File: config.mk
export PLATFORM = ihp-sg13g2
export DESIGN_NAME = video_pattern_tx_flat
export DESIGN_NICKNAME = d
export VERILOG_FILES = /design/src/rtl/video_stream_pkg.sv /design/src/rtl/video_pattern_tx_if.sv /design/src/rtl/video_pattern_tx_xy_counter.sv /design/src/rtl/video_pattern_tx.sv /design/src/flat_wrapper.sv
export SDC_FILE = /design/constraint.sdc
export NUM_CORES = 1
export LEC_CHECK = 0
export ABC_AREA = 1
export BUFFER_PORTS_ARGS = -buffer_cell sg13g2_buf_2
export CAP_MARGIN = 20
export CORE_MARGIN = 30
export CORE_UTILIZATION = 53
export DETAILED_ROUTE_END_ITERATION = 7
export PLACE_DENSITY = 0.84
export SLEW_MARGIN = 10
export SYNTH_ARGS = -nofsm -noshare
export SYNTH_HDL_FRONTEND = slang
export SYNTH_SLANG_ARGS = --single-unit
File: constraint.sdc
create_clock -name clk -period 1.26 [get_ports clk]
set_input_delay 0.126 -clock clk [delete_from_list [all_inputs] [get_ports clk]]
set_output_delay 0.126 -clock clk [all_outputs]
set_load 0.01 [all_outputs]
File: src/rtl/video_stream_pkg.sv
// ---------------------------------------------------------------------------
// video_stream_pkg
// Shared types and constants for the test-pattern video transmitter.
//   pattern_e  : pattern selector encoding (h-ramp, v-ramp, checker, frame count)
//   tx_state_e : transmitter FSM states, one-hot
//   CHECKER_SHIFT : coordinate bit that sets checker square size (2**3 = 8 px)
//   FCNT_W     : frame counter width
// ---------------------------------------------------------------------------
package video_stream_pkg;

    typedef enum logic [1:0] {
        PAT_HRAMP = 2'd0,
        PAT_VRAMP = 2'd1,
        PAT_CHECK = 2'd2,
        PAT_FCNT  = 2'd3
    } pattern_e;

    typedef enum logic [1:0] {
        IDLE = 2'b01,
        SEND = 2'b10
    } tx_state_e;

    localparam int CHECKER_SHIFT = 3;
    localparam int FCNT_W        = 8;

endpackage

File: src/rtl/video_pattern_tx_if.sv
// ---------------------------------------------------------------------------
// video_pattern_tx_if
// Valid/ready pixel stream with start-of-frame (tuser) and end-of-line (tlast).
//   master : drives down_data, down_valid, down_tlast, down_tuser; reads down_ready
//   slave  : the reverse
// ---------------------------------------------------------------------------
interface video_pattern_tx_if #(
    parameter int D_WIDTH = 8
) ();

    logic [D_WIDTH-1:0] down_data;
    logic               down_valid;
    logic               down_tlast;
    logic               down_tuser;
    logic               down_ready;

    modport master (
        output down_data,
        output down_valid,
        output down_tlast,
        output down_tuser,
        input  down_ready
    );

    modport slave (
        input  down_data,
        input  down_valid,
        input  down_tlast,
        input  down_tuser,
        output down_ready
    );

endinterface

File: src/rtl/video_pattern_tx_xy_counter.sv
// ---------------------------------------------------------------------------
// video_xy_counter
// Raster position of the next pixel to be loaded into the output register.
//   clk, rst  : clock, synchronous active-low reset
//   clear     : force position back to (0,0)
//   adv       : step to the next pixel, wrapping at H_ACTIVE / V_ACTIVE
//   x, y      : current position
//   line_end  : x is the last pixel of the line
//   frame_end : position is the last pixel of the frame
// ---------------------------------------------------------------------------
module video_xy_counter #(
    parameter int  H_ACTIVE = 640,
    parameter int  V_ACTIVE = 480,
    localparam int X_W      = $clog2(H_ACTIVE),
    localparam int Y_W      = $clog2(V_ACTIVE) + 1
) (
    input  logic           clk,
    input  logic           rst,
    input  logic           clear,
    input  logic           adv,
    output logic [X_W-1:0] x,
    output logic [Y_W-1:0] y,
    output logic           line_end,
    output logic           frame_end
);

    localparam logic [X_W-1:0] X_LAST = X_W'(H_ACTIVE - 1);
    localparam logic [Y_W-1:0] Y_LAST = Y_W'(V_ACTIVE - 1);

    logic [X_W-1:0] x_q, x_d;
    logic [Y_W-1:0] y_q, y_d;

    assign line_end  = (x_q == X_LAST);
    assign frame_end = line_end && (y_q == Y_LAST);
    assign x         = x_q;
    assign y         = y_q;

    always_comb begin
        x_d = x_q;
        y_d = y_q;
        if (clear) begin
            x_d = '0;
            y_d = '0;
        end else if (adv) begin
            if (line_end) begin
                x_d = '0;
                y_d = frame_end ? '0 : y_q + 1'b1;
            end else begin
                x_d = x_q + 1'b1;
            end
        end
    end

    always_ff @(posedge clk) begin
        if (!rst) begin
            x_q <= '0;
            y_q <= '0;
        end else begin
            x_q <= x_d;
            y_q <= y_d;
        end
    end

endmodule

File: src/rtl/video_pattern_tx.sv
// ---------------------------------------------------------------------------
// video_pattern_tx
// Test-pattern frame generator driving a registered valid/ready pixel stream.
//   clk, rst    : clock, synchronous active-low reset
//   start       : one-cycle frame request, ignored while busy
//   continuous  : chain the next frame directly after the last pixel
//   pattern_sel : 0 h-ramp, 1 v-ramp, 2 8x8 checker, 3 solid frame count
//   down        : stream master (data/valid/tlast/tuser out, ready in)
//   busy        : frame in progress
//   frame_done  : one-cycle pulse after the last pixel of a frame is accepted
//
//   state | meaning
//   IDLE  | no stream activity, waiting for start
//   SEND  | output register holds a valid pixel; advance on each accept
// ---------------------------------------------------------------------------
module video_pattern_tx
    import video_stream_pkg::*;
#(
    parameter int  D_WIDTH  = 8,
    parameter int  H_ACTIVE = 640,
    parameter int  V_ACTIVE = 480,
    localparam int X_W      = $clog2(H_ACTIVE),
    localparam int Y_W      = $clog2(V_ACTIVE) + 1
) (
    input  logic                clk,
    input  logic                rst,
    input  logic                start,
    input  logic                continuous,
    input  logic [1:0]          pattern_sel,
    video_pattern_tx_if.master  down,
    output logic                busy,
    output logic                frame_done
);

    localparam logic [1:0] ST_IDLE = IDLE;
    localparam logic [1:0] ST_SEND = SEND;

    logic [1:0]          state_q, state_d;
    pattern_e            pat_q, pat_d;
    logic [D_WIDTH-1:0]  data_q, data_d;
    logic                valid_q, valid_d;
    logic                tlast_q, tlast_d;
    logic                tuser_q, tuser_d;
    logic                last_q, last_d;     // pixel in the output register ends the frame
    logic [FCNT_W-1:0]   fcnt_q, fcnt_d;
    logic                done_q, done_d;

    logic                ld;
    logic                load;
    logic                first;
    logic                cnt_clear;
    logic [X_W-1:0]      cnt_x;
    logic [Y_W-1:0]      cnt_y;
    logic                cnt_line_end;
    logic                cnt_frame_end;
    logic                x_chk, y_chk;
    logic [D_WIDTH-1:0]  fcnt_rep;
    logic [D_WIDTH-1:0]  pix;
    pattern_e            pat_use;

    assign ld = ~valid_q | down.down_ready;

    video_xy_counter #(
        .H_ACTIVE (H_ACTIVE),
        .V_ACTIVE (V_ACTIVE)
    ) u_xy (
        .clk       (clk),
        .rst       (rst),
        .clear     (cnt_clear),
        .adv       (load),
        .x         (cnt_x),
        .y         (cnt_y),
        .line_end  (cnt_line_end),
        .frame_end (cnt_frame_end)
    );

    // Narrow rasters never reach the checker bit; treat it as 0 there.
    if (X_W > CHECKER_SHIFT) begin : g_xchk
        assign x_chk = cnt_x[CHECKER_SHIFT];
    end else begin : g_xchk_zero
        assign x_chk = 1'b0;
    end

    if (Y_W > CHECKER_SHIFT) begin : g_ychk
        assign y_chk = cnt_y[CHECKER_SHIFT];
    end else begin : g_ychk_zero
        assign y_chk = 1'b0;
    end

    // Frame count replicated or truncated to the pixel width. fcnt_d is used
    // so the first pixel of a chained frame already shows the new count.
    for (genvar i = 0; i < D_WIDTH; i++) begin : g_fcnt
        assign fcnt_rep[i] = fcnt_d[i % FCNT_W];
    end

    always_comb begin
        state_d   = state_q;
        valid_d   = valid_q;
        fcnt_d    = fcnt_q;
        done_d    = 1'b0;
        load      = 1'b0;
        first     = 1'b0;
        cnt_clear = 1'b0;
        case (state_q)
            ST_IDLE: begin
                if (start) begin
                    load    = 1'b1;
                    first   = 1'b1;
                    valid_d = 1'b1;
                    state_d = ST_SEND;
                end
            end
            ST_SEND: begin
                if (ld) begin
                    if (last_q) begin
                        done_d = 1'b1;
                        fcnt_d = fcnt_q + 1'b1;
                        if (continuous) begin
                            load  = 1'b1;
                            first = 1'b1;
                        end else begin
                            valid_d   = 1'b0;
                            state_d   = ST_IDLE;
                            cnt_clear = 1'b1;
                        end
                    end else begin
                        load = 1'b1;
                    end
                end
            end
            default: begin
                valid_d = 1'b0;
                state_d = ST_IDLE;
            end
        endcase
    end

    always_comb begin
        pat_d   = pat_q;
        data_d  = data_q;
        tlast_d = tlast_q;
        tuser_d = tuser_q;
        last_d  = last_q;
        pat_use = first ? pattern_e'(pattern_sel) : pat_q;
        case (pat_use)
            PAT_HRAMP: pix = D_WIDTH'(cnt_x);
            PAT_VRAMP: pix = D_WIDTH'(cnt_y);
            PAT_CHECK: pix = {D_WIDTH{x_chk ^ y_chk}};
            PAT_FCNT:  pix = fcnt_rep;
            default:   pix = '0;
        endcase
        if (load) begin
            data_d  = pix;
            tlast_d = cnt_line_end;
            tuser_d = (cnt_x == '0) && (cnt_y == '0);
            last_d  = cnt_frame_end;
            if (first) begin
                pat_d = pattern_e'(pattern_sel);
            end
        end
    end

    always_ff @(posedge clk) begin
        if (!rst) begin
            state_q <= ST_IDLE;
            pat_q   <= PAT_HRAMP;
            data_q  <= '0;
            valid_q <= 1'b0;
            tlast_q <= 1'b0;
            tuser_q <= 1'b0;
            last_q  <= 1'b0;
            fcnt_q  <= '0;
            done_q  <= 1'b0;
        end else begin
            state_q <= state_d;
            pat_q   <= pat_d;
            data_q  <= data_d;
            valid_q <= valid_d;
            tlast_q <= tlast_d;
            tuser_q <= tuser_d;
            last_q  <= last_d;
            fcnt_q  <= fcnt_d;
            done_q  <= done_d;
        end
    end

    assign down.down_data  = data_q;
    assign down.down_valid = valid_q;
    assign down.down_tlast = tlast_q;
    assign down.down_tuser = tuser_q;
    assign busy            = (state_q == ST_SEND);
    assign frame_done      = done_q;

endmodule

File: src/flat_wrapper.sv
// flat-port wrapper written by rule: the top's interface ports become plain ports
module video_pattern_tx_flat import video_stream_pkg::*;
#(
    parameter int  D_WIDTH  = 8,
    parameter int  H_ACTIVE = 640,
    parameter int  V_ACTIVE = 480,
    localparam int X_W      = $clog2(H_ACTIVE),
    localparam int Y_W      = $clog2(V_ACTIVE) + 1
)
  (clk, rst, start, continuous, pattern_sel, busy, frame_done, down_down_data, down_down_valid, down_down_tlast, down_down_tuser, down_down_ready);
  video_pattern_tx_if #(.D_WIDTH(D_WIDTH)) down_i ();
  input  logic clk;
  input  logic rst;
  input  logic start;
  input  logic continuous;
  input  logic [1:0] pattern_sel;
  output logic busy;
  output logic frame_done;
  output wire logic [$bits(down_i.down_data)-1:0] down_down_data;
  output wire logic [$bits(down_i.down_valid)-1:0] down_down_valid;
  output wire logic [$bits(down_i.down_tlast)-1:0] down_down_tlast;
  output wire logic [$bits(down_i.down_tuser)-1:0] down_down_tuser;
  input wire logic [$bits(down_i.down_ready)-1:0] down_down_ready;
  assign down_down_data = down_i.down_data;
  assign down_down_valid = down_i.down_valid;
  assign down_down_tlast = down_i.down_tlast;
  assign down_down_tuser = down_i.down_tuser;
  assign down_i.down_ready = down_down_ready;
  video_pattern_tx #(.D_WIDTH(D_WIDTH), .H_ACTIVE(H_ACTIVE), .V_ACTIVE(V_ACTIVE)) u_core (.clk(clk), .rst(rst), .start(start), .continuous(continuous), .pattern_sel(pattern_sel), .down(down_i), .busy(busy), .frame_done(frame_done));
endmodule
File: ihp-sg13g2_excerpts/config.mk
# Excerpt of ihp-sg13g2/config.mk
# A value set with ?= is a default, which the design's own settings replace.
export DONT_USE_CELLS += \
sg13g2_lgcp_1 \
sg13g2_sighold \
sg13g2_slgcp_1 \
sg13g2_dfrbp_2
export IO_PLACER_V ?= Metal2
export IO_PLACER_H ?= Metal3
export MIN_ROUTING_LAYER    ?= Metal2
export MAX_ROUTING_LAYER    ?= Metal5
File: ihp-sg13g2_excerpts/tech.lef
# Excerpt of ihp-sg13g2/lef/sg13g2_tech.lef
LAYER Metal2
  TYPE ROUTING ;
  DIRECTION VERTICAL ;
  PITCH 0.48 ;
  WIDTH 0.20 ;
END Metal2
LAYER Metal3
  TYPE ROUTING ;
  DIRECTION HORIZONTAL ;
  PITCH 0.42 ;
  WIDTH 0.20 ;
END Metal3
LAYER Metal4
  TYPE ROUTING ;
  DIRECTION VERTICAL ;
  PITCH 0.48 ;
  WIDTH 0.20 ;
END Metal4
LAYER Metal5
  TYPE ROUTING ;
  DIRECTION HORIZONTAL ;
  PITCH 0.42 ;
  WIDTH 0.20 ;
END Metal5
# Excerpt of ihp-sg13g2/lef/sg13g2_stdcell.lef
SITE CoreSite
  CLASS CORE ;
  SIZE 0.48 BY 3.78 ;
END CoreSite
File: ihp-sg13g2_excerpts/setRC.tcl
# Excerpt of ihp-sg13g2/setRC.tcl
# Resistance in kohm and capacitance in pF, per um of wire. Final timing uses extracted values instead.
set_layer_rc -layer Metal2 -resistance 2.53519E-03 -capacitance 1.69121E-04
set_layer_rc -layer Metal3 -resistance 1.54329E-03 -capacitance 1.82832E-04
set_layer_rc -layer Metal4 -resistance 6.31424E-04 -capacitance 1.66454E-04
set_layer_rc -layer Metal5 -resistance 6.84051E-04 -capacitance 8.57431E-05
set_wire_rc -signal -resistance 2.07259E-03 -capacitance 1.73072E-04
set_wire_rc -clock -resistance 2.48603E-03 -capacitance 1.44812E-04
File: ihp-sg13g2_excerpts/cells.lib
/* An excerpt, not the whole library; the values are those that the flow read. It holds, for a
   selection of cell families, the type with the most total area after synthesis of run 1. It also
   covers part of the worst setup path after layout of run 1. Some of that path's arcs have their
   delay table, with only the index points near the path's slews and loads. Other cells, attributes
   and tables are omitted. */
/* ihp-sg13g2/lib/sg13g2_stdcell_typ_1p20V_25C.lib */
library (sg13g2_stdcell_typ_1p20V_25C) {
  delay_model : table_lookup;
  capacitive_load_unit (1,pf);
  leakage_power_unit : "1pW";
  time_unit : "1ns";
  voltage_unit : "1V";
  input_threshold_pct_fall : 50;
  input_threshold_pct_rise : 50;
  nom_temperature : 25;
  nom_voltage : 1.2;
  output_threshold_pct_fall : 50;
  output_threshold_pct_rise : 50;
  slew_lower_threshold_pct_fall : 20;
  slew_lower_threshold_pct_rise : 20;
  slew_upper_threshold_pct_fall : 80;
  slew_upper_threshold_pct_rise : 80;
  operating_conditions (sg13g2_stdcell_typ_1p20V_25C) {
    process : 1;
    temperature : 25;
    voltage : 1.2;
  }
  lu_table_template (TIMING_DELAY_7x7ds1) {
    variable_1 : input_net_transition;
    variable_2 : total_output_net_capacitance;
  }
  cell (sg13g2_dfrbpq_1) {
    area : 48.9888;
    cell_leakage_power : 510.516;
    pin (Q) {
      direction : "output";
      function : "IQ";
    }
    pin (CLK) {
      direction : "input";
      capacitance : 0.00276968;
      rise_capacitance : 0.00296935;
      fall_capacitance : 0.00253673;
    }
    pin (D) {
      direction : "input";
      capacitance : 0.00141962;
      rise_capacitance : 0.00140953;
      fall_capacitance : 0.00142972;
    }
    pin (RESET_B) {
      direction : "input";
      capacitance : 0.00508666;
      rise_capacitance : 0.00509659;
      fall_capacitance : 0.00507838;
    }
    ff (IQ,IQN) {
      clear : "RESET_B'";
      clocked_on : "CLK";
      next_state : "D";
    }
  }
  cell (sg13g2_dfrbpq_2) {
    area : 50.8032;
    pin (Q) {
      direction : "output";
      function : "IQ";
      timing () {
        related_pin : "CLK";
        timing_sense : non_unate;
        timing_type : rising_edge;
        cell_fall (TIMING_DELAY_7x7ds1) {
          index_1 ("0.0186, 0.0966, 0.174");
          index_2 ("0.001, 0.0468, 0.078");
          values ( \
            "0.166796, 0.229169, 0.264228", \
            "0.204373, 0.266674, 0.301771", \
            "0.229688, 0.291984, 0.327085" \
          );
        }
      }
    }
    pin (CLK) {
      direction : "input";
      capacitance : 0.00277906;
      rise_capacitance : 0.00297907;
      fall_capacitance : 0.00254571;
    }
    pin (D) {
      direction : "input";
      capacitance : 0.00142328;
      rise_capacitance : 0.00141333;
      fall_capacitance : 0.00143324;
    }
    pin (RESET_B) {
      direction : "input";
      capacitance : 0.00513072;
      rise_capacitance : 0.00514108;
      fall_capacitance : 0.00512209;
    }
    ff (IQ,IQN) {
      clear : "RESET_B'";
      clocked_on : "CLK";
      next_state : "D";
    }
  }
  cell (sg13g2_inv_2) {
    area : 7.2576;
    pin (Y) {
      direction : "output";
      function : "!(A)";
      timing () {
        related_pin : "A";
        timing_sense : negative_unate;
        timing_type : combinational;
        cell_rise (TIMING_DELAY_7x7ds1) {
          index_1 ("0.0186, 0.0966, 0.174");
          index_2 ("0.001, 0.0468, 0.078");
          values ( \
            "0.0178818, 0.0843021, 0.127549", \
            "0.0336635, 0.126716, 0.171697", \
            "0.0413265, 0.160105, 0.210484" \
          );
        }
      }
    }
    pin (A) {
      direction : "input";
      capacitance : 0.00567488;
      rise_capacitance : 0.0057764;
      fall_capacitance : 0.00557335;
    }
  }
  cell (sg13g2_nand2_1) {
    area : 7.2576;
    cell_leakage_power : 81.2456;
    pin (Y) {
      direction : "output";
      function : "!(A*B)";
    }
    pin (A) {
      direction : "input";
      capacitance : 0.00288593;
      rise_capacitance : 0.00292764;
      fall_capacitance : 0.00284422;
    }
    pin (B) {
      direction : "input";
      capacitance : 0.00297812;
      rise_capacitance : 0.00309603;
      fall_capacitance : 0.0028602;
    }
  }
  cell (sg13g2_nand3_1) {
    area : 9.072;
    pin (Y) {
      direction : "output";
      function : "!(A*B*C)";
      timing () {
        related_pin : "B";
        timing_sense : negative_unate;
        timing_type : combinational;
        cell_fall (TIMING_DELAY_7x7ds1) {
          index_1 ("0.0186, 0.0966, 0.174");
          index_2 ("0.001, 0.0234");
          values ( \
            "0.0533148, 0.188643", \
            "0.0793009, 0.223065", \
            "0.0964369, 0.254611" \
          );
        }
      }
    }
    pin (A) {
      direction : "input";
      capacitance : 0.00287977;
      rise_capacitance : 0.00291574;
      fall_capacitance : 0.0028438;
    }
    pin (B) {
      direction : "input";
      capacitance : 0.00300949;
      rise_capacitance : 0.00311491;
      fall_capacitance : 0.00290407;
    }
    pin (C) {
      direction : "input";
      capacitance : 0.00297917;
      rise_capacitance : 0.00310025;
      fall_capacitance : 0.00285809;
    }
  }
  cell (sg13g2_nor2_1) {
    area : 7.2576;
    cell_leakage_power : 82.9235;
    pin (Y) {
      direction : "output";
      function : "!(A+B)";
    }
    pin (A) {
      direction : "input";
      capacitance : 0.00304068;
      rise_capacitance : 0.00301218;
      fall_capacitance : 0.00306918;
    }
    pin (B) {
      direction : "input";
      capacitance : 0.00291906;
      rise_capacitance : 0.00299277;
      fall_capacitance : 0.00284534;
    }
  }
  cell (sg13g2_nor3_2) {
    area : 16.3296;
    pin (Y) {
      direction : "output";
      function : "!(A+B+C)";
      timing () {
        related_pin : "C";
        timing_sense : negative_unate;
        timing_type : combinational;
        cell_fall (TIMING_DELAY_7x7ds1) {
          index_1 ("0.0186, 0.0966, 0.174, 0.3294");
          index_2 ("0.001, 0.0468, 0.078");
          values ( \
            "0.0219158, 0.0750388, 0.109612", \
            "0.0433905, 0.121461, 0.158881", \
            "0.0543906, 0.156197, 0.200116", \
            "0.0677191, 0.208145, 0.264289" \
          );
        }
      }
    }
    pin (A) {
      direction : "input";
      capacitance : 0.00575969;
      rise_capacitance : 0.00569391;
      fall_capacitance : 0.00582547;
    }
    pin (B) {
      direction : "input";
      capacitance : 0.0057518;
      rise_capacitance : 0.00575015;
      fall_capacitance : 0.00575344;
    }
    pin (C) {
      direction : "input";
      capacitance : 0.00557185;
      rise_capacitance : 0.00574315;
      fall_capacitance : 0.00540054;
    }
  }
  cell (sg13g2_o21ai_1) {
    area : 9.072;
    pin (Y) {
      direction : "output";
      function : "!((A1+A2)*B1)";
      timing () {
        related_pin : "A2";
        timing_sense : negative_unate;
        timing_type : combinational;
        cell_rise (TIMING_DELAY_7x7ds1) {
          index_1 ("0.0186, 0.0966");
          index_2 ("0.001, 0.0234, 0.039");
          values ( \
            "0.0584838, 0.216364, 0.323736", \
            "0.0878974, 0.251992, 0.359716" \
          );
        }
      }
    }
    pin (A1) {
      direction : "input";
      capacitance : 0.00337155;
      rise_capacitance : 0.00346418;
      fall_capacitance : 0.00327892;
    }
    pin (A2) {
      direction : "input";
      capacitance : 0.0033406;
      rise_capacitance : 0.00352754;
      fall_capacitance : 0.00315366;
    }
    pin (B1) {
      direction : "input";
      capacitance : 0.00320963;
      rise_capacitance : 0.00329962;
      fall_capacitance : 0.00311964;
    }
  }
}
# The excerpt's cells in the synthesized netlist of run 1
# lib_cell count area_um2
set synth_cells_by_type {}
lappend synth_cells_by_type {dfrbpq_1 44 2155.5}
lappend synth_cells_by_type {nor2_1 53 384.7}
lappend synth_cells_by_type {nand2_1 34 246.8}
lappend synth_cells_by_type {o21ai_1 19 172.4}
lappend synth_cells_by_type {nand3_1 14 127.0}
lappend synth_cells_by_type {nor3_2 3 49.0}
lappend synth_cells_by_type {inv_2 1 7.3}
lappend synth_cells_by_type {{types not in the excerpt (19)} 124 1056.0}
lappend synth_cells_by_type {total 292 4198.5}

# Cell delays on the worst setup path of the routed design of run 1
# Extracted parasitics: loads include the wires, and delays are computed at the effective capacitance, not at the whole load.
dict set report layout_launch {
  path_kind {register to register}
  launch_clk_at_ns 0.2233
}
# lib_cell arc edge_in_out wire_delay_in_ns input_transition_ns load_pF arc_delay_ns t_out_ns
set layout_arcs {}
lappend layout_arcs {dfrbpq_2 {CLK to Q} {rise to fall} 0.0000 0.0441 0.0103 0.1917 0.4150}
lappend layout_arcs {inv_2 {A to Y} {fall to rise} 0.0001 0.0295 0.0039 0.0245 0.4396}
lappend layout_arcs {nand3_1 {B to Y} {rise to fall} 0.0000 0.0174 0.0132 0.1264 0.5660}
lappend layout_arcs {nor2_2 {A to Y} {fall to rise} 0.0002 0.1308 0.0096 0.0984 0.6646}
lappend layout_arcs {a21oi_2 {A1 to Y} {rise to fall} 0.0001 0.0657 0.0246 0.1072 0.7719}
lappend layout_arcs {buf_2 {A to X} {fall to fall} 0.0003 0.0918 0.0075 0.1040 0.8762}
lappend layout_arcs {o21ai_1 {A2 to Y} {fall to rise} 0.0001 0.0269 0.0187 0.1869 1.0631}
lappend layout_arcs {nand2_2 {B to Y} {rise to fall} 0.0001 0.2115 0.0220 0.1386 1.2018}
lappend layout_arcs {o21ai_1 {A1 to Y} {fall to rise} 0.0002 0.0965 0.0124 0.1771 1.3791}
lappend layout_arcs {nor3_2 {C to Y} {rise to fall} 0.0002 0.1548 0.0095 0.0695 1.4488}
lappend layout_arcs {nor2_1 {B to Y} {fall to rise} 0.0001 0.0480 0.0022 0.0511 1.5001}
dict set report layout_path_end {
  t_arrival_ns 1.5001
  required_ns 1.3640
  path_slack_ns -0.1361
}

==> results of run 1 <==
-- sequential cells by signal (all words and copies together), names as in the netlist --
| signal | count |
|---|---|
| u_core.down.down_tuser | 1 |
| u_core.u_xy.x | 10 |
| u_core.frame_done | 1 |
| u_core.down.down_tlast | 1 |
| u_core.fcnt_q | 8 |
| u_core.last_q | 1 |
| u_core.pat_q | 2 |
| u_core.u_xy.y | 10 |
| u_core.down.down_data | 8 |
| u_core.state_q | 2 |
-- worst max path at each step --
stage	to	slack [ns]
global placement	u_core.u_xy.x[7]$_SDFFE_PP0P_	-0.01
CTS	u_core.down.down_data[6]$_SDFFE_PN0P_	-0.04
detailed placement	u_core.u_xy.y[8]$_SDFFE_PP0P_	-0.09
finish	u_core.down.down_data[3]$_SDFFE_PN0P_	-0.14
floorplan	u_core.down.down_data[7]$_SDFFE_PN0P_	-0.01
global route	u_core.down.down_data[3]$_SDFFE_PN0P_	-0.26
-- per-stage QoR --
step	power [mW]	area, um^2	setup slack (ns)	utilization	setup TNS, ns
global route	2.853	5683	-0.2556	0.7401	-4.313
finish	2.773	5683	-0.1361	0.7401	-1.442
global placement	2.158	4939	-0.01388	0.6432	-0.02451
detailed placement	2.163	4939	-0.09197	0.6432	-0.6295
floorplan	2.088	4511	-0.01456	-	-0.01456
CTS	2.747	5318	-0.04463	0.6926	-0.1557
-- area by class of cell --
| type | count | area share |
|---|---|---|
| Tie cell | 44 | 0.05619 |
| Clock inverter | 4 | 0.003831 |
| Clock buffer | 9 | 0.02299 |
| Timing Repair Buffer | 91 | 0.1402 |
| Inverter | 42 | 0.04406 |
| Sequential cell | 44 | 0.3796 |
| Multi-Input combinational cell | 200 | 0.3531 |
-- synth_stat cells (all sizes together) --
cell | count | area (um^2)
nor4 | 6 | 65.32
nand4 | 6 | 65.32
and3 | 1 | 12.70
dfrbpq | 44 | 2156
tiehi | 1 | 7.258
nand2 | 39 | 301.2
xor2 | 2 | 29.03
nor2b | 1 | 9.072
nand3 | 14 | 127.0
and2 | 1 | 9.072
or2 | 1 | 9.072
nor2 | 56 | 417.3
xnor2 | 4 | 58.06
inv | 42 | 235.9
o21ai | 19 | 172.4
buf | 5 | 38.10
a21oi | 21 | 201.4
nor3 | 26 | 257.6
nand2b | 3 | 27.22
-- worst max-delay path: cells and delay by family (launching register included) --
kind                   cells  cell delay [ns]
AOI/OAI and AO/OA          3             0.48
buffers and inverters      2             0.12
DFF                        1             0.19
and+or+nand+nor            5             0.49
-- power by group through the flow --
stage | Clock [mW] | Sequential [mW] | Combinational (mW)
floorplan | 0 | 1.97 | 0.116
global placement | 0 | 1.97 | 0.190
detailed placement | 0 | 1.97 | 0.195
CTS | 0.594 | 1.94 | 0.209
global route | 0.641 | 1.94 | 0.267
finish | 0.583 | 1.94 | 0.244
-- routing by layer --
metal,vias to the layer above,GRT usage
Metal5,-,0
Metal4,0,0.002255
Metal3,125,0.06970
Metal2,1087,0.1451
Metal1,1224,-
-- cell families after synthesis --
| logic type | count (synthesis) |
|---|---|
| simple gates | 154 |
| xor+xnor | 6 |
| flops | 44 |
| other cells | 1 |
| buf+inv | 47 |
| compound gates | 40 |
-- repair_timing --
item	in CTS	in global routing
gates resized for setup	15	62
pin swaps	12	28
endpoints found under the setup margin	15	35
setup buffers	19	15
==> results.py, run 1 <==
metrics = {
    "floorplan": {
        "design.portCount": 20,
        "die_w_um": 149.0,
        "start_util": 0.5468,
        "rows": 23,
        "fp.coreArea_um2": 7679,
        "die_h_um": 149.0,
        "fp.dieArea_um2": 22200,
        "tapCellCount": 0,
    },
    "route": {
        "first_pass_iters": 4,
        "top_layer": "Metal4",
        "wl_metal3_um": 3250,
        "drt-initial-drc-count": 196,
        "avgViaCountPerCell": 5.613,
        "drc": 0,
        "vias": 2436,
        "metal4_wirelength_um": 712,
        "ant_nets": 0,
        "wl_metal2_um": 5311,
        "routedWlPerCell_um": 21.37,
        "wl_um": 9274,
    },
    "finish": {
        "final_common_cell": "buf_1",
        "layout.area.seq_um2": 2157,
        "antenna-diode-count": 0,
        "drive_gt1_frac": 0.2673,
        "areaGrowthSynthToFinish_pct": 35.35,
        "stdcell_count": 434,
        "nFillCells": 326,
        "layout_common_cells": "51 x buf_1, 44 x tiehi, 43 x dfrbpq_1, 39 x nor2_1, 38 x inv_1",
        "layout.nets": 439,
        "multiInputGateArea_um2": 2007,
    },
    "critical_path": {
        "slowest_stage": "dfrbpq_2",
        "cp_cell_sequence": "inv_2 -> nand3_1 -> nor2_2 -> a21oi_2 -> buf_2 -> o21ai_1 -> nand2_2 -> o21ai_1 -> nor3_2 -> nor2_1",
        "reg2reg_from": "u_core.state_q[0]$_SDFFE_PN1P_",
        "worstSetupStartpoint": "u_core.state_q[0]$_SDFFE_PN1P_",
        "cp.required_ns": 1.36,
        "end_kind": "flop",
        "ff2ff_path_depth": 10,
        "r2r_slack_ns": -0.14,
        "arrival_ns": 1.50,
        "r2r-end": "u_core.down.down_data[3]$_SDFFE_PN0P_",
        "cpPeakStageDelay_ns": 0.19,
        "critical_path_class": "reg2reg",
        "crit_path_max_fanout": 6,
        "start_kind": "flop",
        "path_common_cell": "o21ai_1",
    },
    "cts": {
        "cts_root_buf": "buf_4",
        "cts_tree": "built",
        "clkTransAtPathRegs_ns": 0.04,
        "clock-sinks": 44,
        "clock_latency_ns": 0.23,
        "cts_max_path_buffers": 2,
        "holdBufCountCts": 0,
        "ctsHtreeMaxLevel": 3,
        "numCtsBuffers": 9,
    },
    "logic_synthesis": {
        "synth_compound_area_frac": 0.08902,
        "synth_mux_area_frac": 0,
        "syn_area_um2": 4199,
        "synth_xor_xnor_area_share": 0.02074,
        "avgSynthCellArea_um2": 14.38,
        "yosysUniqueCellTypes": 26,
        "synth_comb_area_leader": "simple AND/OR/NAND/NOR gates",
        "ys_warn_count": 1,
        "ys_ff_latch": 44,
        "yosysSeqAreaShare": 0.5134,
        "synth-simple-area-share": 0.3099,
        "syn_inst": 292,
    },
    "sta": {
        "rsz0062_at_grt": "true",
        "setup_viol": 19,
        "max_freq_mhz": 716.3,
        "hold_ws_ns": 0.08159,
        "hold_viol": 0,
        "drv_slew": 0,
        "worst_slew_pin_slew_ns": 0.2115,
        "relSlewSlack": 0.9156,
        "timing.final.crit_share": 1.108,
        "timing.final.ws_setup_ns": -0.1361,
        "fin_skew_ns": 0.007117,
        "drv_fanout": 0,
        "finalCriticalPeriod_ns": 1.396,
    },
    "global_routing": {
        "grt_usage": 0.05204,
        "grt_pass1_vias": 2301,
        "grt_pass1_wl_um": 13370,
        "grt_max_degree": 9,
        "antenna_found_initial": 0,
        "grt_overflow": 0,
    },
    "placed_design": {
        "globalplace.congestion": 0.4609,
        "port_buffers": 19,
        "dp_cells": 389,
        "dpl.hpwl_um": 6185,
    },
    "power": {
        "netSwitchingPower_mw": 0.4798,
        "p_per_area_nw_per_um2": 487.9,
        "p_clk_frac": 0.210,
        "leakagePower_nw": 159.6,
        "intPower_mw": 2.293,
        "power_frac_comb": 0.088,
        "pwr-share-seq": 0.701,
        "p_sw_frac": 0.1730,
        "peakVddDrop_uv": 3680,
    },
    "flow_run": {
        "cap_violations": 0,
    },
    "outcome": {
        "failed_checks": "negative setup slack",
        "status": "finished, violations left",
    },
    "worst_hold_path": {
        "worstHoldPathType": "in2reg",
        "hold_path_end": "u_core.fcnt_q[6]$_SDFF_PN0_",
        "min-delay-start": "rst",
        "worstHoldPathCells": 2,
    },
}
Power figures use the tool's default switching activity.
==> run 2, diff against run 1 <==
ABC_AREA = unset   (was 1)
CORE_UTILIZATION = 54   (was 53)
CTS_CLUSTER_SIZE = 5   (was unset)
PLACE_DENSITY = 0.85   (was 0.84)
==> results.py, run 2 <==
metrics = {
    "critical_path": {
        "slowest_stage": "dfrbpq_1",
        "path_common_cell": "a221oi_1",
        "critical_path_class": "reg2reg",
        "cp_cell_sequence": "buf_1 -> nand3b_1 -> buf_2 -> and2_1 -> a221oi_1 -> buf_4 -> nor2_2 -> a221oi_1 -> a21oi_2",
        "end_kind": "flop",
        "start_kind": "flop",
        "crit_path_max_fanout": 7,
        "cpPeakStageDelay_ns": 0.19,
        "arrival_ns": 1.51,
        "crit_family": "compound AO/OA/AOI/OAI gates",
        "critical_path_buf_inv_count": 3,
        "cp.required_ns": 1.38,
    },
    "route": {
        "ant_nets": 0,
        "drt-initial-drc-count": 231,
        "wl_um": 10200,
        "vias": 2491,
        "drc": 0,
        "first_pass_iters": 4,
        "avgViaCountPerCell": 6.046,
        "routedWlPerCell_um": 24.75,
    },
    "finish": {
        "drive_gt1_frac": 0.2039,
        "postLayoutCellArea_um2": 5888,
        "final_common_cell": "buf_1",
        "layout.area.seq_um2": 2156,
        "multiInputGateArea_um2": 2215,
        "finish.utilization": 0.7505,
        "areaGrowthSynthToFinish_pct": 33.10,
        "layout_common_cells": "56 x buf_1, 44 x dfrbpq_1, 44 x tiehi, 29 x buf_2, 28 x nor2_1",
        "antenna-diode-count": 0,
        "nFillCells": 324,
        "layout.nets": 417,
    },
    "floorplan": {
        "fp.dieArea_um2": 22650,
        "rows": 23,
        "start_util": 0.5638,
        "die_w_um": 150.5,
        "die_h_um": 150.5,
        "fp.coreArea_um2": 7845,
        "tapCellCount": 0,
        "design.portCount": 20,
    },
    "logic_synthesis": {
        "yosysUniqueCellTypes": 33,
        "avgSynthCellArea_um2": 16.38,
        "yosys-top-cells-count": "44 x dfrbpq_1, 32 x nor2_1, 16 x and2_1",
        "syn_area_um2": 4424,
        "yosysMostFrequentCell": "dfrbpq_1",
        "synth_top_flop_cell": "dfrbpq_1",
        "ys_warn_count": 1,
        "ys_ff_latch": 44,
        "synth_top_area_share": 0.4873,
        "syn_inst": 270,
        "synthTopCellsByArea": "dfrbpq_1 49%, nor2_1 5.3%, xnor2_1 4.6%",
        "synth_top_cell_by_area": "dfrbpq_1",
        "yosysSeqAreaShare": 0.4873,
    },
    "sta": {
        "hold_ws_ns": 0.1009,
        "timing.final.crit_share": 1.107,
        "relSlewSlack": 0.9061,
        "rsz0062_at_grt": "true",
        "max_freq_mhz": 717.0,
        "drv_slew": 0,
        "drv_fanout": 0,
        "setup_viol": 24,
        "fin_skew_ns": 0.005594,
        "worst_slew_pin_slew_ns": 0.2356,
        "hold_viol": 0,
        "finalCriticalPeriod_ns": 1.395,
        "timing.final.ws_setup_ns": -0.1347,
    },
    "placed_design": {
        "globalplace.congestion": 0.5344,
        "dpl.hpwl_um": 6889,
        "port_buffers": 19,
        "placed_cell_area_um2": 5269,
    },
    "power": {
        "p_sw_frac": 0.1753,
        "intPower_mw": 2.331,
        "pwr-share-seq": 0.689,
        "peakVddDrop_uv": 3198,
        "power_frac_comb": 0.099,
        "p_clk_frac": 0.212,
        "p_per_area_nw_per_um2": 480.0,
        "leakagePower_nw": 160.2,
        "netSwitchingPower_mw": 0.4953,
    },
    "cts": {
        "holdBufCountCts": 0,
        "numCtsBuffers": 9,
        "cts_max_path_buffers": 2,
        "clock_latency_ns": 0.24,
        "clkTransAtPathRegs_ns": 0.05,
        "cts_tree": "built",
        "ctsHtreeMaxLevel": 3,
        "clock-sinks": 44,
        "cts_root_buf": "buf_4",
    },
    "worst_hold_path": {
        "worstHoldPathType": "in2reg",
    },
    "flow_run": {
        "cap_violations": 0,
    },
    "global_routing": {
        "grt_pass1_vias": 2338,
        "grt_pass1_wl_um": 14570,
        "antenna_found_initial": 0,
        "grt_max_degree": 9,
        "grt_usage": 0.05826,
        "grt_overflow": 0,
    },
    "outcome": {
        "failed_checks": "negative setup slack",
        "status": "finished, violations left",
    },
}
==> run 2: cell types whose count changed in the layout (fill, tap and decap cells not counted), moves of 11 or more <==
cell | before | now
nand2_1 | 26 | 9
and2_1 | 1 | 15
nor2_2 | 17 | 4
nor2_1 | 39 | 28
nor3_2 | 17 | 2
inv_1 | 38 | 17
==> run 2: layout make-up <==
cell class | instances | area share
multi-input combinational | 198 | 0.3763
sequential | 44 | 0.3661
timing repair buffer | 99 | 0.1636
tie | 44 | 0.05424
clock buffer | 9 | 0.02219
inverter | 14 | 0.01387
clock inverter | 4 | 0.003698
==> run 2: logic make-up (layout without fill, tap and decap cells) <==
family                    Yosys count  in the layout  synth area share
xor gates and xnor gates           23             23           0.07547
and+or+nand+nor                   122            122            0.2494
other                               1             44          0.001641
muxes                               8              8           0.03322
AOI/OAI and AO/OA                  45             45            0.1079
DFF                                44             44            0.4873
buffers and inverters              27            126           0.04512
==> run 2: final timing paths <==
check | endpoint | depth (start not counted) | slack [ns] | startpoint
worst max-delay path | u_core.down.down_data[7]$_SDFFE_PN0P_ | 9 | -0.13 | u_core.state_q[0]$_SDFFE_PN1P_
worst min register to register | u_core.down.down_tuser$_SDFFE_PN0P_ | 2 | 0.30 | u_core.down.down_tuser$_SDFFE_PN0P_
worst min-delay path | u_core.fcnt_q[3]$_SDFF_PN0_ | 2 | 0.10 | rst
worst max register to register | u_core.down.down_data[7]$_SDFFE_PN0P_ | 9 | -0.13 | u_core.state_q[0]$_SDFFE_PN1P_
==> run 2: power by group through the flow <==
stage | clock network, mW | registers [mW] | logic, mW
global route | 0.647 | 1.95 | 0.302
global placement | 0 | 1.97 | 0.213
CTS | 0.602 | 1.95 | 0.248
floorplan | 0 | 1.97 | 0.135
finish | 0.598 | 1.95 | 0.280
detailed placement | 0 | 1.97 | 0.218
==> run 2: metrics by stage <==
stage                     setup slack [ns]  power, mW  std cells  setup TNS [ns]
after detailed placement           -0.1294      2.190        377          -1.467
after global placement            -0.05757      2.183        377         -0.1935
after floorplan                   0.006140      2.107        313               0
final                              -0.1347      2.826        412          -1.526
after CTS                         -0.06484      2.796        401         -0.6579
after global routing               -0.2063      2.897        412          -3.779
==> run 2: layer usage <==
metal   share of wire  wire (um)  vias up  GRT usage
Metal3           0.37       3775      135    0.07881
Metal1              -          -     1216          -
Metal5         0.0015         15        -          0
Metal2           0.54       5525     1138     0.1628
Metal4          0.086        881        2   0.001645
==> run 2: what timing repair did <==
item                                    CTS  global route
endpoints found under the setup margin   30            34
setup buffers                            11            17
pin swaps                                21            24
cloned                                    0             0
resized for setup                        29            23
==> run 3, diff against run 2 <==
BUFFER_PORTS_ARGS = unset   (was -buffer_cell sg13g2_buf_2)
CORE_MARGIN = unset   (was 30)
CORE_UTILIZATION = 58   (was 54)
DONT_BUFFER_PORTS = 1   (was unset)
PLACE_DENSITY = 0.84   (was 0.85)
clock period = 1.8 ns   (was 1.26 ns; I/O delays follow)
==> results.py, run 3 (synthesized netlist as in run 2, its figures left out) <==
metrics = {
    "floorplan": {
        "die_w_um": 122.3,
        "die_h_um": 122.3,
        "design.portCount": 20,
        "start_util": 0.6123,
        "rows": 22,
        "tapCellCount": 0,
        "fp.dieArea_um2": 14960,
        "fp.coreArea_um2": 7225,
    },
    "finish": {
        "antenna-diode-count": 0,
        "nFillCells": 351,
        "areaGrowthSynthToFinish_pct": 10.46,
        "layout.nets": 334,
        "drive_gt1_frac": 0.04255,
        "layout_common_cells": "44 x dfrbpq_1, 44 x tiehi, 32 x nor2_1, 17 x inv_1",
        "stdcell_count": 329,
    },
    "route": {
        "drt-initial-drc-count": 164,
        "wl_um": 7346,
        "drc": 0,
        "ant_nets": 0,
        "first_pass_iters": 4,
        "avgViaCountPerCell": 6.036,
        "routedWlPerCell_um": 22.33,
        "vias": 1986,
    },
    "cts": {
        "post-cts-setup-buffers": 0,
        "clkTransAtPathRegs_ns": 0.04,
        "numCtsBuffers": 9,
        "clock-sinks": 44,
        "ctsHtreeMaxLevel": 3,
        "holdBufCountCts": 0,
        "cts_root_buf": "buf_4",
        "cts_max_path_buffers": 2,
        "clock_latency_ns": 0.23,
        "cts_tree": "built",
        "cts-resized-gates": 0,
    },
    "sta": {
        "timing.setup.tns_ns": 0,
        "hold_viol": 0,
        "timing.final.crit_share": 0.8272,
        "drv_fanout": 0,
        "drv_slew": 0,
        "worst_slew_pin_slew_ns": 0.4577,
        "rsz0062_at_grt": "false",
        "max_freq_mhz": 671.6,
        "finalCriticalPeriod_ns": 1.489,
        "fin_skew_ns": 0.004231,
        "relSlewSlack": 0.8175,
        "setup_viol": 0,
    },
    "power": {
        "leakagePower_nw": 166.1,
        "p_clk_frac": 0.214,
        "pwr-share-seq": 0.727,
        "peakVddDrop_uv": 5328,
        "intPower_mw": 1.584,
        "power_frac_comb": 0.059,
        "p_sw_frac": 0.1586,
        "p_per_area_nw_per_um2": 385.4,
        "netSwitchingPower_mw": 0.2987,
    },
    "critical_path": {
        "reg2reg_from": "u_core.state_q[1]$_SDFFE_PN0P_",
        "r2r_slack_ns": 0.31,
        "cpPeakStageDelay_ns": 0.23,
        "arrival_ns": 1.60,
        "critical_path_buf_inv_count": 3,
        "ff2ff_path_depth": 9,
        "r2r-end": "u_core.down.down_data[5]$_SDFFE_PN0P_",
        "cp_cell_sequence": "nand2b_2 -> inv_4 -> nand3_1 -> a221oi_1 -> buf_1 -> buf_1 -> o21ai_1 -> a21o_1 -> a21oi_1",
        "cp.required_ns": 1.91,
        "critical_path_class": "reg2reg",
        "crit_path_max_fanout": 7,
        "endpoint": "u_core.down.down_data[5]$_SDFFE_PN0P_",
        "worstSetupStartpoint": "u_core.state_q[1]$_SDFFE_PN0P_",
        "start_kind": "flop",
        "crit_family": "compound AO/OA/AOI/OAI gates",
        "end_kind": "flop",
        "path_common_cell": "buf_1",
        "crit_cells": 9,
        "slowest_stage": "dfrbpq_1",
    },
    "placed_design": {
        "globalplace.congestion": 0.4355,
        "dp_cells": 316,
        "dpl.hpwl_um": 5815,
        "port_buffers": 0,
    },
    "outcome": {
        "status": "finished, final reports clean",
    },
    "global_routing": {
        "grt_usage": 0.07523,
        "grt_max_degree": 17,
        "grt_overflow": 0,
        "antenna_found_initial": 0,
        "grt_pass1_vias": 1992,
        "grt_pass1_wl_um": 12330,
    },
    "worst_hold_path": {
        "worstHoldPathType": "in2reg",
    },
    "flow_run": {
        "cap_violations": 0,
    },
}
[run 3: how the worst min path moves through the flow]
stage	startpoint	to	slack (ns)	depth (start not counted)
after floorplan	rst	u_core.down.down_data[5]$_SDFFE_PN0P_	0.27	2
after global placement	rst	u_core.fcnt_q[7]$_SDFF_PN0_	0.27	1
after detailed placement	rst	u_core.fcnt_q[7]$_SDFF_PN0_	0.27	1
after CTS	rst	u_core.fcnt_q[2]$_SDFF_PN0_	0.03	1
after global routing	rst	u_core.fcnt_q[2]$_SDFF_PN0_	0.02	1
final	rst	u_core.fcnt_q[7]$_SDFF_PN0_	0.03	1
[run 3: power by group through the flow]
stage,Sequential [mW],Clock [mW],Combinational [mW]
3_3_place_gp,1.39,0,0.106
3_5_place_dp,1.39,0,0.108
5_1_grt,1.37,0.450,0.126
2_1_floorplan,1.38,0,0.0942
4_1_cts,1.37,0.414,0.109
6_report,1.37,0.403,0.111
[run 3: area by class of cell]
type                            count  area, um^2  area share
Clock inverter                      4       21.77    0.004456
Multi-Input combinational cell    198        2061      0.4218
Timing Repair Buffer               16       116.1     0.02377
Tie cell                           44       319.3     0.06535
Sequential cell                    44        2156      0.4411
Clock buffer                        9       130.6     0.02674
Inverter                           14       81.65     0.01671
[run 3: layer usage]
metal | vias up | track usage | wire, um
Metal2 | 879 | 0.2022 | 4152
Metal3 | 61 | 0.1080 | 2929
Metal1 | 1046 | - | -
Metal5 | - | 0 | 0
Metal4 | 0 | 0.002240 | 264
[run 3: through the flow]
stage / power, mW / utilization / hold WS (ns) / cell area (um^2) / setup slack (ns)
finish: 1.883 / 0.6763 / 0.03280 / 4886 / 0.3110
global placement: 1.493 / 0.6552 / 0.2735 / 4734 / 0.3569
global route: 1.946 / 0.6763 / 0.01771 / 4886 / 0.1460
detailed placement: 1.495 / 0.6552 / 0.2748 / 4734 / 0.3408
floorplan: 1.475 / - / 0.2671 / 4736 / 0.5461
CTS: 1.893 / 0.6763 / 0.02765 / 4886 / 0.3181
